===== src/rtl/accum_chan.sv =====
// rtl/accum_chan.sv - multi-channel accumulator with registered, backpressured result
module accum_chan #(
  parameter int WIDTH    = 32,
  parameter int CHANNELS = 4,
  parameter int SATURATE = 0,
  localparam int CW      = $clog2(CHANNELS)
) (
  input  logic                clock,
  input  logic                reset,
  input  logic                in_valid,
  output logic                in_ready,
  input  logic [CW-1:0]       in_chan,
  input  logic [1:0]          in_op,
  input  logic [WIDTH-1:0]    a,
  input  logic                ci,
  output logic                out_valid,
  input  logic                out_ready,
  output logic [CW-1:0]       out_chan,
  output logic [WIDTH-1:0]    result,
  output logic                co,
  output logic [CHANNELS-1:0] ovf_sticky
);

  localparam logic [1:0] OP_LOAD  = 2'b00;
  localparam logic [1:0] OP_ADD   = 2'b01;
  localparam logic [1:0] OP_SUB   = 2'b10;
  localparam logic [1:0] OP_CLEAR = 2'b11;

  logic [WIDTH-1:0] acc [CHANNELS];
  logic             accept;
  logic [WIDTH-1:0] cur;
  logic [WIDTH:0]   add_w;
  logic [WIDTH:0]   sub_w;
  logic [WIDTH-1:0] nxt_val;
  logic             nxt_co;

  // A new op may enter whenever the result register is empty or being drained this cycle.
  assign in_ready = !out_valid || out_ready;
  assign accept   = in_valid && in_ready;

  // The accumulator file is the only copy of channel state, so back-to-back ops
  // on one channel naturally read the value written by the previous op.
  assign cur   = acc[in_chan];
  assign add_w = {1'b0, cur} + {1'b0, a} + {{WIDTH{1'b0}}, ci};
  assign sub_w = {1'b0, cur} - {1'b0, a} - {{WIDTH{1'b0}}, ci};

  // Pick the write-back value and carry/borrow for the requested op, clamping when saturating.
  always_comb begin
    nxt_val = '0;
    nxt_co  = 1'b0;
    case (in_op)
      OP_LOAD: nxt_val = a;
      OP_ADD: begin
        nxt_co = add_w[WIDTH];
        if (SATURATE != 0 && add_w[WIDTH]) nxt_val = '1;
        else                               nxt_val = add_w[WIDTH-1:0];
      end
      OP_SUB: begin
        nxt_co = sub_w[WIDTH];
        if (SATURATE != 0 && sub_w[WIDTH]) nxt_val = '0;
        else                               nxt_val = sub_w[WIDTH-1:0];
      end
      default: nxt_val = '0;
    endcase
  end

  // Update the addressed accumulator and its sticky overflow flag on accept.
  always_ff @(posedge clock or posedge reset) begin
    if (reset) begin
      for (int i = 0; i < CHANNELS; i++) acc[i] <= '0;
      ovf_sticky <= '0;
    end else if (accept) begin
      acc[in_chan] <= nxt_val;
      if (in_op == OP_CLEAR) ovf_sticky[in_chan] <= 1'b0;
      else if (nxt_co)       ovf_sticky[in_chan] <= 1'b1;
    end
  end

  // Single-entry result register: load on accept, empty when drained without a refill.
  always_ff @(posedge clock or posedge reset) begin
    if (reset) begin
      out_valid <= 1'b0;
      out_chan  <= '0;
      result    <= '0;
      co        <= 1'b0;
    end else if (accept) begin
      out_valid <= 1'b1;
      out_chan  <= in_chan;
      result    <= nxt_val;
      co        <= nxt_co;
    end else if (out_ready) begin
      out_valid <= 1'b0;
    end
  end

endmodule


===== config.mk =====
export PLATFORM = ihp-sg13g2
export DESIGN_NAME = accum_chan
export DESIGN_NICKNAME = d
export VERILOG_FILES = /design/src/rtl/accum_chan.sv
export SDC_FILE = /design/constraint.sdc
export NUM_CORES = 1
export LEC_CHECK = 0
export BUFFER_PORTS_ARGS = -buffer_cell sg13g2_buf_2
export CAP_MARGIN = 20
export CORE_ASPECT_RATIO = 1.2
export CORE_MARGIN = 17
export CORE_UTILIZATION = 55
export CTS_CLUSTER_DIAMETER = 100
export CTS_CLUSTER_SIZE = 8
export DETAILED_ROUTE_END_ITERATION = 10
export GPL_TIMING_DRIVEN = 1
export PLACE_DENSITY = 0.75
export SYNTH_ARGS = -nofsm -noshare
export SYNTH_HDL_FRONTEND = slang
export SYNTH_SLANG_ARGS = --single-unit

===== constraint.sdc =====
create_clock -name clock -period 10.2 [get_ports clock]
set_input_delay 2.04 -clock clock [delete_from_list [all_inputs] [get_ports clock]]
set_output_delay 2.04 -clock clock [all_outputs]
set_load 0.05 [all_outputs]

==> results.md, run 1 <==
* Status: finished, violations left
* Violated checks: max-fanout violations
* Crit path capture type: flip-flop
* Hpwl dp at 34.2 mm
* FP Rows at 57
* Most common cell after layout, fill and taps aside: o21ai_1
* CTS resizes at 0
* Number of distinct library cells after synthesis at 34
* Pin count of the biggest net entering global routing at 17
* Kind of critical path: input port to flip-flop
* Total grt overflow at 0
* Register area share after synthesis at 0.380
* Nets at about 1700
* Cells on worst reg2reg path at 22
* Fillers at 2084
* H-tree levels at 5
* Clock sinks at 168
* Tmin final at 6.45 ns
* Placed Area at 22200 µm²
* # diodes at 0
* Post-route ant nets at 0
* Synthesized area at ~22000 µm²
* Commonest non-fill, non-tap cells in the layout: o21ai_1, nand2_1, dfrbpq_1
* DRT Pass-1 Iters at 5
* Core area at 38900 µm²
* PwrDens at 135 nW/µm²
* Full die area at 54100 µm²
* Fmax at 155 MHz
* Pins Over Slew Limit at 0
* Layout area overhead at 9.43%
* Initial antenna violation count at 0
* Max-fanout violation count at 1
* Routed Wire Length at 44.0 mm
* First-pass GRT wire length at around 70 mm
* Initial DRC Count at 756
* Total number of vias at 11100
* Slowest-stage cell, CP: buf_1
* Die width at 215 µm
* Clock transition at path regs at 0.03 ns
* CTS max path bufs at 3
* Crit. path cell count at 24
* RePlAce Congestion at 0.491
* Synth warn at 1
* Hold Violations, Final at 0
* Syn avg cell area at 14.3 µm²
* Vias in the first global route at 10800
* IO buf count at 81
* Worst path most repeated cell: o21ai_1
* Final period util at 0.632
* CTS Hold Bufs at 0
* Die Ht at 251 µm
* Worst-path maximum fanout at 8
* Leak at 1.08 µW
* Slew headroom at 0.824
* CTS root buffer: buf_8
* Final setup vio count at 0
* Post-route DRC at 0
* Peak supply drop at 1.92 mV
* Post-synthesis register bit count at around 170
* Slew @ Worst Pin at 0.442 ns
* Delay-heaviest family, CP: compound AO/OA/AOI/OAI gates
* Ys flop type: dfrbpq_1
* Final Cell Area at 23700 µm²
* I/O Pins at 82
* Worst path bufs/invs at 4
* CTS tree: built
* RSZ-0062 raised after global routing: false
* Postcts setup bufs at 0
* Worst-skew pair later-pin latency at 0.37 ns
* Starting Density at 0.557
* Design Power at 3200 µW
* Max Cap Violations at 0
* Layout Skew at about 0.0081 ns
* Via density at 6.79
* WHS Path Cells at 2
* Hold Crit Class: flip-flop to flip-flop
* Mapped Cells at 1519
* CP required at 10.43 ns
* Worst setup SP type: input port
* Crit-path max cell delay at 0.38 ns
* WL per Instance at 26.8 µm
* Tap Cells at 0
* CTS Buf Count at 49
* Final TNS setup at 0 ns
* All-layer global routing usage at 0.108
* Arrival @ worst endpoint at 6.68 ns
* Syn nets at 1560
* Hold_ws at 0.280 ns
* Share of layout cells above drive strength 1 at 0.0816
* Crit path cell chain: buf_2 -> buf_1 -> buf_1 -> mux4_1 -> buf_1 -> o21ai_1 -> mux2_1 -> nand2b_1 -> a221oi_1 -> o21ai_1 -> a22oi_1 -> o21ai_1 -> nand4_1 -> nand3_1 -> a22oi_1 -> o21ai_1 -> a22oi_1 -> nor4_2 -> a221oi_1 -> a221oi_1 -> o21ai_1 -> and4_1 -> o21ai_1 -> o21ai_1
==> Yosys cell counts (16+ instances only) <==
cell / number / share of area
nor2_1: 96 / 0.032
nand2_1: 237 / 0.079
buf_1: 138 / 0.046
nand3_1: 35 / 0.015
a22oi_1: 57 / 0.029
xnor2_1: 86 / 0.058
nor3_1: 40 / 0.017
nand2b_1: 38 / 0.016
mux4_1: 31 / 0.055
inv_1: 54 / 0.014
mux2_1: 25 / 0.021
xor2_1: 16 / 0.011
a21oi_1: 63 / 0.026
o21ai_1: 276 / 0.12
nor2b_1: 20 / 0.0084
dfrbpq_1: 168 / 0.38
and2_1: 17 / 0.0071
==> final cells by class <==
| class | instances | area (µm²) | area share |
|---|---|---|---|
| flip-flops and latches | 168 | 8230 | 0.347 |
| clock buffers | 49 | 1500 | 0.0634 |
| multi-input cells | 1142 | 11900 | 0.502 |
| clock inverters | 8 | 43.5 | 0.00184 |
| inverters | 54 | 294 | 0.0124 |
| repair buffers | 221 | 1750 | 0.0738 |
==> metal layers <==
metal   up-vias  wire [µm]  track usage
Metal5        -         32            0
Metal4        6       2270      0.00154
Metal3      370      18700        0.163
Metal2     5123      23000        0.278
Metal1     5647          -            -
==> metrics by stage <==
stage / setup WS, ns / instances / util
final: 3.75 / 1642 / 0.610
after global routing: 3.31 / 1642 / 0.610
after CTS: 3.78 / 1642 / 0.610
after detailed placement: 3.39 / 1585 / 0.570
after global placement: 3.64 / 1585 / 0.570
after floorplan: 4.95 / 1519 / -
==> worst paths after layout <==
check | from | to | slack (ns)
worst max-delay path | in_chan[0] | acc[30]$_DFFE_PP0P_ | 3.75
worst min-delay path | result[4]$_DFFE_PP0P_ | result[4]$_DFFE_PP0P_ | 0.28
worst max register to register | acc[72]$_DFFE_PP0P_ | acc[30]$_DFFE_PP0P_ | 5.89
worst min register to register | result[4]$_DFFE_PP0P_ | result[4]$_DFFE_PP0P_ | 0.28
max in group asynchronous | reset | result[13]$_DFFE_PP0P_ | 6.93
min in group asynchronous | reset | out_valid$_DFFE_PP0P_ | 1.89
==> cells by family after synthesis <==
family | count (synthesis) | share of synthesized area
mux | 56 | 0.0754
compound gates | 428 | 0.191
simple gates | 556 | 0.214
buf+inv | 209 | 0.0714
xor+xnor | 102 | 0.0683
flops | 168 | 0.380
==> registers in the layout (all words and copies together), names as in the netlist <==
register    flops
acc           128
result         32
ovf_sticky      4
out_chan        2
co              1
out_valid       1
==> report_power, final <==
group / switching (µW) / internal [µW]
combinational: 745 / 454
sequential: 82.4 / 1230
clock: 223 / 467
==> worst min-delay path: cells and delay by family, from the launching register on <==
| kind | cells | cell delay [ns] |
|---|---|---|
| AOI/OAI and AO/OA | 1 | 0.04 |
| DFF | 1 | 0.18 |
| and+or+nand+nor | 1 | 0.03 |
Power figures use the tool's default switching activity.
==> run 2: changes to the inputs <==
clock period = 6.5 ns   (was 10.2 ns; I/O delays follow)
==> run 2 against run 1 <==
The run still ends with max-fanout violations unresolved; power rose by 57%; via count down 0.11%; global-route usage shrank 0.12 points; highest routed layer is now Metal4; utilization shrank 0.051 points; sequential cell count stayed put; clock-buffer cell count stayed put; clock power rose by 55%.
==> results.md, run 2 (synthesis gave the netlist of run 1 again) <==
* Worst path most repeated cell: o21ai_1
* CTS Buf Count at 49
* Largest register FFs at 128
* Leak at about 1.1 µW
* Cell Count, Final, Fillers Out at roughly 1600
* Commonest non-fill, non-tap cells in the layout: o21ai_1, nand2_1, dfrbpq_1
* Crit-path max cell delay at roughly 0.36 ns
* Peak supply drop at 2.90 mV
* CTS Hold Bufs at 0
* Crit path capture type: flip-flop
* DRT Pass-1 Iters at 7
* Hpwl dp at 33.9 mm
* I/O Pins at between 80 and 90
* IO buf count at 81
* PwrDens at about 210 nW/µm²
* Postcts setup bufs at 0
* WL per Instance at roughly 27 µm
* Fillers at 2100
* Hold Crit Class: flip-flop to flip-flop
* Post-route ant nets at 0
* Total number of vias at 11100
* Slowest-stage cell, CP: mux4_1
* Largest register by flop count: acc
* Crit path cell chain: buf_2 -> buf_2 -> mux4_1 -> buf_1 -> xnor2_1 -> mux2_1 -> nand2b_1 -> a221oi_1 -> o21ai_1 -> a22oi_1 -> o21ai_1 -> nand4_1 -> nand3_1 -> a22oi_1 -> o21ai_1 -> a22oi_1 -> nor4_2 -> a221oi_1 -> a221oi_1 -> o21ai_1 -> and4_1 -> o21ai_1 -> o21ai_1
* H-tree levels at 5
* Layout Skew at 0.0100 ns
* Violated checks: max-fanout violations
* Slew headroom at 0.826
* Starting Density at 0.557
* Die width at about 220 µm
* Total grt overflow at 0
* Clock transition at path regs at 0.02 ns
* Slew @ Worst Pin at between 0.4 and 0.5 ns
* All-layer global routing usage at 0.107
* Hold_ws at 0.282 ns
* Hold Violations, Final at 0
* Worst-skew pair later-pin latency at around 0.37 ns
* Full die area at 54100 µm²
* Kind of critical path: input port to flip-flop
* Max Cap Violations at 0
* Share of layout cells above drive strength 1 at 0.0824
* Fmax at 185 MHz
* Biggest regs: acc: 128 flops, result: 32 flops, ovf_sticky: 4 flops
* CTS root buffer: buf_8
* FP Rows at between 50 and 60
* Worst setup startpoint: in_chan[0]
* Initial DRC Count at 609
* R2R Path Start: acc[100]$_DFFE_PP0P_
* Clock sinks at 168
* Final setup vio count at 0
* Nets at 1674
* Worst path bufs/invs at 3
* Delay-heaviest family, CP: compound AO/OA/AOI/OAI gates
* Placed Area at around 22000 µm²
* Routed Wire Length at 43.8 mm
* Final period util at 0.832
* Tmin final at approximately 5.4 ns
* Die Ht at 251 µm
* RSZ-0062 raised after global routing: false
* Register area at 8230 µm²
* Pins Over Slew Limit at 0
* Final Cell Area at 23700 µm²
* Vias in the first global route at 10800
* Area of the multi-input gates at 11900 µm²
* Worst setup SP type: input port
* Hold_sp: result[10]$_DFFE_PP0P_
* Core area at 38900 µm²
* First-pass GRT wire length at 69.3 mm
* CTS resizes at 0
* RePlAce Congestion at slightly below 0.5
* Max-fanout violation count at 1
* # diodes at 0
* Post-route DRC at 0
* CP required at 6.74 ns
* Status: finished, violations left
* CTS max path bufs at 3
* Dpl cells at approximately 1600
* Via density at 6.79
* Pin count of the biggest net entering global routing at 17
* Tap Cells at 0
* Layout area overhead at 9.34%
* Most common cell after layout, fill and taps aside: o21ai_1
* CTS tree: built
* Initial antenna violation count at 0
* Final Util at 0.609
* Final TNS setup at 0 ns
* Arrival @ worst endpoint at 5.65 ns
* Worst-path maximum fanout at 8
-- run 2: worst register-to-register path: stages (launching register included) --
cell and delay [ns]:
dfrbpq_1 0.20, mux4_1 0.24, buf_1 0.20, inv_1 0.16, a21oi_1 0.15, nand3b_1 0.11, a221oi_1 0.07, o21ai_1 0.24
a22oi_1 0.20, o21ai_1 0.13, nand4_1 0.33, nand3_1 0.21, a22oi_1 0.16, o21ai_1 0.25, a22oi_1 0.15, nor4_2 0.21
a221oi_1 0.13, a221oi_1 0.31, o21ai_1 0.14, and4_1 0.12, o21ai_1 0.25, o21ai_1 0.12
-- run 2: area by class of cell --
class | count | area share
Inverter | 54 | 0.0124
Sequential cell | 168 | 0.347
Clock buffer | 49 | 0.0635
Timing Repair Buffer | 218 | 0.0730
Clock inverter | 8 | 0.00184
Multi-Input combinational cell | 1142 | 0.502
-- run 2: metal layers --
metal,track usage,part of all wire,wire length [µm]
Metal5,0,0,0
Metal4,0.000567,0.041,1810
Metal3,0.166,0.43,19000
Metal2,0.271,0.52,23000
-- run 2: metrics by stage --
stage	power [µW]	setup WS, ns
2_1_floorplan	3550	1.99
3_3_place_gp	3860	0.923
3_5_place_dp	3920	0.768
4_1_cts	5000	1.14
5_1_grt	5280	0.670
6_report	5010	1.09
-- run 2: path summary, 6_finish.rpt --
kind	endpoint	slack, ns	cells past startpoint
worst max-delay path	acc[30]$_DFFE_PP0P_	1.09	23
worst min-delay path	result[10]$_DFFE_PP0P_	0.28	2
worst max register to register	acc[30]$_DFFE_PP0P_	2.29	21
worst min register to register	result[10]$_DFFE_PP0P_	0.28	2
max in group asynchronous	acc[52]$_DFFE_PP0P_	3.94	7
min in group asynchronous	acc[5]$_DFFE_PP0P_	1.30	2
-- run 2: power breakdown --
part           total, µW  switching, µW  internal, µW
registers           2060            130          1930
logic               1880           1170           712
clock network       1070            341           733
